===== src/rtl/gnrl_pkg.sv =====
// Shared definitions for the bipolar burst generator: FSM state encoding and
// default widths.
package gnrl_pkg;

  localparam int TIME_WIDTH_DEF = 16;
  localparam int NCYC_WIDTH_DEF = 8;

  // One-hot so each phase decodes from a single bit.
  typedef enum logic [4:0] {
    IDLE  = 5'b00001,
    PH1   = 5'b00010,
    DEAD1 = 5'b00100,
    PH2   = 5'b01000,
    DEAD2 = 5'b10000
  } state_t;

endpackage


===== src/rtl/gnrl_phase_timer.sv =====
// Loadable down-counter that times each burst phase.
// It holds at zero and flags ZERO when it gets there.
module gnrl_phase_timer #(
  parameter int WIDTH = 16
) (
  input  logic             CLK,
  input  logic             RESET,
  input  logic             LOAD,
  input  logic [WIDTH-1:0] VALUE,
  output logic             ZERO
);

  logic [WIDTH-1:0] count;

  always_ff @(posedge CLK or posedge RESET) begin
    if (RESET) begin
      count <= '0;
    end else if (LOAD) begin
      count <= VALUE;
    end else if (count != '0) begin
      count <= count - 1'b1;
    end
  end

  assign ZERO = (count == '0);

endmodule


===== src/rtl/gnrl_bipolar_burst_gen.sv =====
// Bipolar transmit-burst generator: turns a one-cycle fire pulse into NUM_CYC
// periods of first-phase / dead / second-phase / dead on the P/N gate drives.
module gnrl_bipolar_burst_gen
  import gnrl_pkg::*;
#(
  parameter int TIME_WIDTH = TIME_WIDTH_DEF,
  parameter int NCYC_WIDTH = NCYC_WIDTH_DEF
) (
  input  logic                  CLK,
  input  logic                  RESET,
  input  logic                  TRIG,
  input  logic [TIME_WIDTH-1:0] HALF_PER,
  input  logic [TIME_WIDTH-1:0] DEAD_TIME,
  input  logic [NCYC_WIDTH-1:0] NUM_CYC,
  input  logic                  INV_POL,
  output logic                  PULSE_P,
  output logic                  PULSE_N,
  output logic                  BUSY,
  output logic                  DONE,
  output logic                  MISSED_TRIG,
  output logic [4:0]            STATE
);

  state_t state_q, state_d;

  logic [TIME_WIDTH-1:0] half_q, dead_q;
  logic [NCYC_WIDTH-1:0] ncyc_q, cnt_q, cnt_d;
  logic                  inv_q;
  logic                  empty_q, empty_d;
  logic                  latch;
  logic                  inv_eff;
  logic                  period_end;

  logic p_q, n_q, busy_q, done_q, missed_q;
  logic p_d, n_d, busy_d, done_d, missed_d;

  logic                  tmr_load;
  logic [TIME_WIDTH-1:0] tmr_value;
  logic                  tmr_zero;

  logic [TIME_WIDTH-1:0] half_m1, half_in_m1, dead_m1;

  // A zero half-period still drives each polarity for one cycle.
  assign half_m1    = (half_q == '0) ? '0 : TIME_WIDTH'(half_q - 1'b1);
  assign half_in_m1 = (HALF_PER == '0) ? '0 : TIME_WIDTH'(HALF_PER - 1'b1);
  assign dead_m1    = TIME_WIDTH'(dead_q - 1'b1);

  gnrl_phase_timer #(
    .WIDTH(TIME_WIDTH)
  ) u_timer (
    .CLK   (CLK),
    .RESET (RESET),
    .LOAD  (tmr_load),
    .VALUE (tmr_value),
    .ZERO  (tmr_zero)
  );

  always_comb begin
    state_d    = state_q;
    cnt_d      = cnt_q;
    empty_d    = 1'b0;
    busy_d     = busy_q;
    done_d     = 1'b0;
    missed_d   = TRIG & busy_q;
    tmr_load   = 1'b0;
    tmr_value  = '0;
    latch      = 1'b0;
    inv_eff    = inv_q;
    period_end = 1'b0;

    unique case (state_q)
      IDLE: begin
        // empty_q marks the single busy cycle of a NUM_CYC==0 shot.
        if (empty_q) begin
          busy_d = 1'b0;
          done_d = 1'b1;
        end else if (TRIG) begin
          latch   = 1'b1;
          busy_d  = 1'b1;
          cnt_d   = '0;
          inv_eff = INV_POL;
          if (NUM_CYC != '0) begin
            state_d   = PH1;
            tmr_load  = 1'b1;
            tmr_value = half_in_m1;
          end else begin
            empty_d = 1'b1;
          end
        end
      end
      PH1: begin
        if (tmr_zero) begin
          tmr_load = 1'b1;
          if (dead_q != '0) begin
            state_d   = DEAD1;
            tmr_value = dead_m1;
          end else begin
            state_d   = PH2;
            tmr_value = half_m1;
          end
        end
      end
      DEAD1: begin
        if (tmr_zero) begin
          state_d   = PH2;
          tmr_load  = 1'b1;
          tmr_value = half_m1;
        end
      end
      PH2: begin
        if (tmr_zero) begin
          if (dead_q != '0) begin
            state_d   = DEAD2;
            tmr_load  = 1'b1;
            tmr_value = dead_m1;
          end else begin
            period_end = 1'b1;
          end
        end
      end
      DEAD2: begin
        if (tmr_zero) period_end = 1'b1;
      end
      default: state_d = IDLE;
    endcase

    if (period_end) begin
      cnt_d    = NCYC_WIDTH'(cnt_q + 1'b1);
      tmr_load = 1'b1;
      if (cnt_d == ncyc_q) begin
        state_d = IDLE;
        busy_d  = 1'b0;
        done_d  = 1'b1;
      end else begin
        state_d   = PH1;
        tmr_value = half_m1;
      end
    end

    // Both drives decode from the next state, so they can never overlap.
    p_d = ((state_d == PH1) & ~inv_eff) | ((state_d == PH2) & inv_eff);
    n_d = ((state_d == PH1) & inv_eff) | ((state_d == PH2) & ~inv_eff);
  end

  always_ff @(posedge CLK or posedge RESET) begin
    if (RESET) begin
      state_q  <= IDLE;
      cnt_q    <= '0;
      empty_q  <= 1'b0;
      half_q   <= '0;
      dead_q   <= '0;
      ncyc_q   <= '0;
      inv_q    <= 1'b0;
      p_q      <= 1'b0;
      n_q      <= 1'b0;
      busy_q   <= 1'b0;
      done_q   <= 1'b0;
      missed_q <= 1'b0;
    end else begin
      state_q  <= state_d;
      cnt_q    <= cnt_d;
      empty_q  <= empty_d;
      p_q      <= p_d;
      n_q      <= n_d;
      busy_q   <= busy_d;
      done_q   <= done_d;
      missed_q <= missed_d;
      if (latch) begin
        half_q <= HALF_PER;
        dead_q <= DEAD_TIME;
        ncyc_q <= NUM_CYC;
        inv_q  <= INV_POL;
      end
    end
  end

  assign PULSE_P     = p_q;
  assign PULSE_N     = n_q;
  assign BUSY        = busy_q;
  assign DONE        = done_q;
  assign MISSED_TRIG = missed_q;
  assign STATE       = state_q;

endmodule


===== config.mk =====
export PLATFORM = asap7
export DESIGN_NAME = gnrl_bipolar_burst_gen
export DESIGN_NICKNAME = d
export VERILOG_FILES = /design/src/rtl/gnrl_pkg.sv /design/src/rtl/gnrl_phase_timer.sv /design/src/rtl/gnrl_bipolar_burst_gen.sv
export SDC_FILE = /design/constraint.sdc
export NUM_CORES = 1
export LEC_CHECK = 0
export BUFFER_PORTS_ARGS = -buffer_cell BUFx2_ASAP7_75t_R
export CAP_MARGIN = 10
export CORE_MARGIN = 1
export CORE_UTILIZATION = 49
export CORNER = TC
export DETAILED_ROUTE_END_ITERATION = 6
export PLACE_DENSITY = 0.67
export SLEW_MARGIN = 20
export SYNTH_ARGS = -nofsm -noshare
export SYNTH_HDL_FRONTEND = slang
export SYNTH_HIERARCHICAL = 1
export SYNTH_MINIMUM_KEEP_SIZE = 0
export SYNTH_SLANG_ARGS = --single-unit

===== constraint.sdc =====
# times in ps, capacitances in fF
create_clock -name CLK -period 480 [get_ports CLK]
set_input_delay 48 -clock CLK [delete_from_list [all_inputs] [get_ports CLK]]
set_output_delay 48 -clock CLK [all_outputs]
set_load 2 [all_outputs]

==> impl_metrics.json, run 1 <==
{
  "layout-drive-gt1-share": 0.3939,
  "period_share": 0.9181,
  "nets": 760,
  "slowest_delay_ps": 80,
  "dr.pass1.iters": 4,
  "wl_per_cell_um": 1.975,
  "synth_area_sq_um": 79.04,
  "postSynthAreaPerCell_sq_um": 0.1394,
  "worst-path-max-fanout": 11,
  "skew_ps": 3.902,
  "grt_pass1_wl_mm": 2.559,
  "setup_slack_ps": 39.29,
  "p_leak_nw": 66.81,
  "port_buffers": 53,
  "drt_iter0_markers": 175,
  "synth_comb_area_leader": "simple AND/OR/NAND/NOR gates",
  "synth.most_common_cell": "DFFASRHQNx1",
  "die-area_sq_um": 216.1,
  "synth-simple-area-share": 0.2590,
  "io-pin-count": 54,
  "crit_path_start_kind": "flop",
  "area_growth_pct": 15.86,
  "synth_common_cells": "76 x DFFASRHQNx1, 58 x OA21x2, 53 x NAND2x1, 42 x XNOR2x2, 41 x AND3x1",
  "n_fill_cell": 863,
  "cp-startpoint": "u_timer/count[7]$_DFFE_PP0P_",
  "clk_latency_ps": 65,
  "grt_overflow": 0,
  "crit_path_frequent_cell": "INVx1",
  "worst_slew_pin_slew_ps": 143.4,
  "intPower_mw": 0.5874,
  "ant_nets": 0,
  "p_comb_frac": 0.482,
  "period_minus_slack_ps": 440.7,
  "avgViaCountPerCell": 7.090,
  "grt_pass1_vias": 5185,
  "clk_pin_slew_worst_paths_ps": 24,
  "power_density_mw_per_mm2": 10410,
  "p_clk_frac": 0.128,
  "critPathSlowestCell": "DFFASRHQNx1",
  "grt_setup_unrepaired": "false",
  "ys_types": 42,
  "swShare": 0.3840,
  "outcome": "finished, final reports clean",
  "yosysTopAreaCellShare": 0.3645,
  "route.detailed.drc": 0,
  "maxCapViolCount": 0,
  "start_util": 0.5036,
  "synth_area_leaders": "DFFASRHQNx1 36%, XNOR2x2 8.5%, OA21x2 7.5%",
  "die_x_um": 14.70,
  "drv_slew": 0,
  "wirelength_mm": 1.606,
  "grt_max_degree": 75,
  "synthAdderAreaFrac": 0,
  "r2r-start": "u_timer/count[7]$_DFFE_PP0P_",
  "yosysTopAreaCell": "DFFASRHQNx1",
  "ir_worst_vdd_v": 0.002545,
  "synth_cells": 567,
  "cp_cell_sequence": "AND5x1, NAND2x1, OR2x2, INVx1, BUFx3, INVx1, AOI211x1, OA21x2, AO31x2, OR3x1, AND2x2, OA211x2",
  "core-area_sq_um": 156.9,
  "place_hpwl_mm": 1.211,
  "place_congestion": 0.5477,
  "setup-tns-final_ps": 0,
  "tritoncts": "built",
  "ys_seq_area_frac": 0.3645,
  "power.switching_mw": 0.3662,
  "yosys_warnings": 33,
  "timing.fmax_ghz": 2.269,
  "yosys_register_bits": 76,
  "synth_compound_area_frac": 0.2310,
  "critPathRequiredTime_ps": 528,
  "power_frac_seq": 0.389,
  "vias": 5764,
  "synth_xor_area_frac": 0.08725,
  "num_antenna_cells": 0,
  "root_buffer": "BUFx4",
  "place_ws_ps": 52.69,
  "rows": 46,
  "async_flop_share": 1.000,
  "crit_arrival_ps": 488,
  "die_y_um": 14.70,
  "postCtsSetupRepairBufs": 0,
  "hold_class": "in2async",
  "synth-main-ff-cell": "DFFASRHQNx1",
  "maxSlewHeadroom": 0.5519,
  "h-tree-depth": 3,
  "cts_buffers": 9,
  "crit_type": "reg2reg",
  "clockBufferDepth": 2,
  "grtUsageTotal": 0.09271,
  "hold_viol_final": 0,
  "cts_sinks": 76,
  "setup_viol_count_final": 0,
  "worstSetupEndpointType": "flop"
}
-- critical path: cells and delay by family, from the launching register on --
family                 cells  cell delay (ps)
and+or+nand+nor            5              142
AOI/OAI and AO/OA          4              142
DFF                        1               80
buffers and inverters      3               55
-- routing by layer --
metal	vias up	routed length, um	global-route usage
M7	-	0	0
M6	0	0	0
M5	0	54	0.03433
M4	38	122	0.02122
M3	263	761	0.1709
M2	3219	667	0.2300
M1	2244	-	-
-- cells by family (layout without fill, tap and decap cells) --
family | count (synthesis) | after routing
compound gates | 159 | 159
xor+xnor | 43 | 43
buf+inv | 70 | 150
flops | 76 | 76
other cells | 2 | 76
simple gates | 217 | 217
-- cell type report --
cell class	instances	area, sq um	area share
Multi-Input combinational cell	419	45.62	0.4982
Sequential cell	76	28.81	0.3146
Timing Repair Buffer	96	7.771	0.08486
Tie cell	76	3.324	0.03630
Tap cell	92	2.683	0.02929
Inverter	38	1.677	0.01831
Clock buffer	11	1.268	0.01385
Clock inverter	5	0.4228	0.004617
-- what timing repair did --
action,CTS,global route
hold endpoints to repair,2,30
hold buffers,2,24
gates resized for setup,0,0
-- placed cells by master, fill, tap and decap left out, types with 9 or more instances in the layout --
cell and instances:
AO221x1 13, AOI21x1 12, AO21x1 27, INVx1 37, BUFx4 9, NAND2x1 53, TIEHIx1 76, OA211x2 10
BUFx2 79, BUFx3 14, OA21x2 58, OR4x1 11, OR3x1 18, AO22x1 15, AND3x1 41, AND4x1 15
OR2x2 16, OAI21x1 11, NOR2x1 10, DFFASRHQNx1 76, AND2x2 28, XNOR2x2 42
-- path summary, 6_finish.rpt --
| check | end | slack, ps | depth (start not counted) |
|---|---|---|---|
| min in group CLK | half_q[3]$_DFFE_PP0P_ | 8 | 2 |
| min | half_q[5]$_DFFE_PP0P_ | 6 | 3 |
| min reg2reg | MISSED_TRIG$_DFF_PP0_ | 72 | 2 |
| max reg2reg | u_timer/count[12]$_DFFE_PP0P_ | 39 | 12 |
| max | u_timer/count[12]$_DFFE_PP0P_ | 39 | 12 |
| max in group asynchronous | ncyc_q[7]$_DFFE_PP0P_ | 381 | 5 |
-- registers in the layout (all words and copies together) (netlist names), 5 cells and up --
name and flops:
STATE 5, cnt_q 8, dead_q 16, half_q 16
ncyc_q 8, u_timer/count 16
-- power by group through the flow --
stage                     clock (mW)  sequential [mW]  combinational, mW
after floorplan                    0            0.356              0.419
after global placement             0            0.374              0.449
after detailed placement           0            0.376              0.453
after CTS                      0.124            0.370              0.455
after global routing           0.131            0.377              0.481
final                          0.123            0.371              0.460
-- stage by stage --
stage	hold WS [ps]	instances	util	area (sq um)	power, mW
after global routing	1.775	813	0.5835	91.58	0.9891
after global placement	70.71	769	0.5569	87.41	0.8230
after CTS	0.1235	787	0.5687	89.24	0.9493
after detailed placement	72.28	769	0.5569	87.41	0.8284
after floorplan	53.81	641	-	82.27	0.7752
final	6.125	813	0.5835	91.58	0.9536
(Power assumes the default switching activity.)
==> inputs of run 2 (changes only) <==
--- a/config.mk
+++ b/config.mk
@@ -11,7 +11,7 @@
 export CORE_UTILIZATION = 49
 export CORNER = TC
 export DETAILED_ROUTE_END_ITERATION = 6
-export PLACE_DENSITY = 0.67
+export PLACE_DENSITY = 0.8
 export SLEW_MARGIN = 20
 export SYNTH_ARGS = -nofsm -noshare
 export SYNTH_HDL_FRONTEND = slang
==> impl_metrics.json, run 2 (synthesized netlist as in run 1, its figures left out) <==
{
  "cts_resized": 0,
  "die_y_um": 14.70,
  "nets": 743,
  "start_util": 0.5036,
  "crit_arrival_ps": 501,
  "drv_slew": 0,
  "period_share": 0.9456,
  "grt_pass1_wl_mm": 2.474,
  "core-area_sq_um": 156.9,
  "crit_path_start_kind": "flop",
  "num_antenna_cells": 0,
  "route.detailed.drc": 0,
  "setup_viol_count_final": 0,
  "ir_worst_vdd_v": 0.002493,
  "grtUsageTotal": 0.08862,
  "period_minus_slack_ps": 453.9,
  "vias": 5834,
  "ant_nets": 0,
  "min_from": "NUM_CYC[4]",
  "r2r-start": "u_timer/count[1]$_DFFE_PP0P_",
  "wl_per_cell_um": 1.909,
  "power_density_mw_per_mm2": 10660,
  "h-tree-depth": 3,
  "layout-drive-gt1-share": 0.3784,
  "grt_setup_unrepaired": "false",
  "grt_pass1_vias": 5154,
  "place_hpwl_mm": 1.176,
  "outcome": "finished, final reports clean",
  "area_growth_pct": 13.85,
  "cts_sinks": 76,
  "wirelength_mm": 1.518,
  "maxSlewHeadroom": 0.3526,
  "clk_latency_ps": 65,
  "die_x_um": 14.70,
  "hold_class": "in2reg",
  "hold_ws_ps": 4.223,
  "die-area_sq_um": 216.1,
  "grt_overflow": 0,
  "worst-path-max-fanout": 12,
  "root_buffer": "BUFx4",
  "hold_viol_final": 0,
  "grt_max_degree": 82,
  "ctsHoldBuffers": 1,
  "tritoncts": "built",
  "layout_common_cells": "76 x DFFASRHQNx1, 76 x TIEHIx1, 66 x BUFx2",
  "timing.fmax_ghz": 2.203,
  "place_congestion": 0.5620,
  "drt_iter0_markers": 137,
  "cts_buffers": 9,
  "p_leak_nw": 64.86,
  "crit_type": "reg2reg",
  "avgViaCountPerCell": 7.338,
  "clk_pin_slew_worst_paths_ps": 25,
  "largestRegisters": "dead_q: 16 flops, half_q: 16 flops, u_timer/count: 16 flops",
  "critPathRequiredTime_ps": 527,
  "worst_slew_pin_slew_ps": 207.2,
  "clockBufferDepth": 2,
  "maxCapViolCount": 0,
  "rows": 46,
  "cp-startpoint": "u_timer/count[1]$_DFFE_PP0P_",
  "skew_ps": 5.162,
  "worstSetupEndpointType": "flop",
  "postCtsSetupRepairBufs": 0,
  "dr.pass1.iters": 4,
  "io-pin-count": 54,
  "setup-tns-final_ps": 0,
  "port_buffers": 53
}
run 2: cell count changes in the layout (fill, tap and decap cells not counted), sizes merged:
cell,delta
BUF,-15
INV,-3
run 2: final cells by class:
| type | instances | area (sq um) |
|---|---|---|
| Clock buffer | 13 | 1.706 |
| Clock inverter | 2 | 0.1604 |
| Fill cell | 750 | 66.95 |
| Inverter | 38 | 1.677 |
| Multi-Input combinational cell | 419 | 45.62 |
| Sequential cell | 76 | 28.81 |
| Tap cell | 92 | 2.683 |
| Tie cell | 76 | 3.324 |
| Timing Repair Buffer | 79 | 6.007 |
run 2: worst max-delay path: stages, from the launching register on:
cell,delay [ps]
DFFASRHQNx1,73
AND3x2,59
NAND3x2,19
OR2x2,31
INVx1,30
AND4x1,42
AO32x1,40
BUFx3,34
AND3x1,27
AO221x1,25
AND2x2,20
AO21x1,15
AND2x2,19
run 2: where the power goes:
group	internal (mW)	switching, mW
Sequential	0.274	0.0958
Combinational	0.257	0.198
Clock	0.0684	0.0646
run 2: per-layer routing:
| layer | share of wire | routed length, um | global-route usage |
|---|---|---|---|
| M7 | 0 | 0 | 0 |
| M6 | 0 | 0 | 0 |
| M5 | 0.026 | 39 | 0.02890 |
| M4 | 0.081 | 123 | 0.01545 |
| M3 | 0.52 | 792 | 0.1836 |
| M2 | 0.37 | 562 | 0.2037 |
run 2: stage by stage:
stage,utilization,cell area (sq um),setup slack (ps),power [mW],instances
2_1_floorplan,-,82.27,24.91,0.7752,641
3_3_place_gp,0.5555,87.17,45.74,0.8150,767
3_5_place_dp,0.5555,87.17,36.18,0.8240,767
4_1_cts,0.5678,89.11,30.21,0.9558,783
5_1_grt,0.5734,89.99,13.33,0.9926,795
6_report,0.5734,89.99,26.11,0.9589,795
run 2: final timing paths:
| check | endpoint | slack [ps] | cells after the start |
|---|---|---|---|
| setup / recovery | u_timer/count[5]$_DFFE_PP0P_ | 26 | 12 |
| hold / removal | ncyc_q[4]$_DFFE_PP0P_ | 4 | 2 |
| setup reg to reg | u_timer/count[5]$_DFFE_PP0P_ | 26 | 12 |
| hold reg to reg | ncyc_q[0]$_DFFE_PP0P_ | 71 | 2 |
| max in group asynchronous | dead_q[5]$_DFFE_PP0P_ | 345 | 3 |
| min in group asynchronous | PULSE_N$_DFF_PP0_ | 10 | 2 |
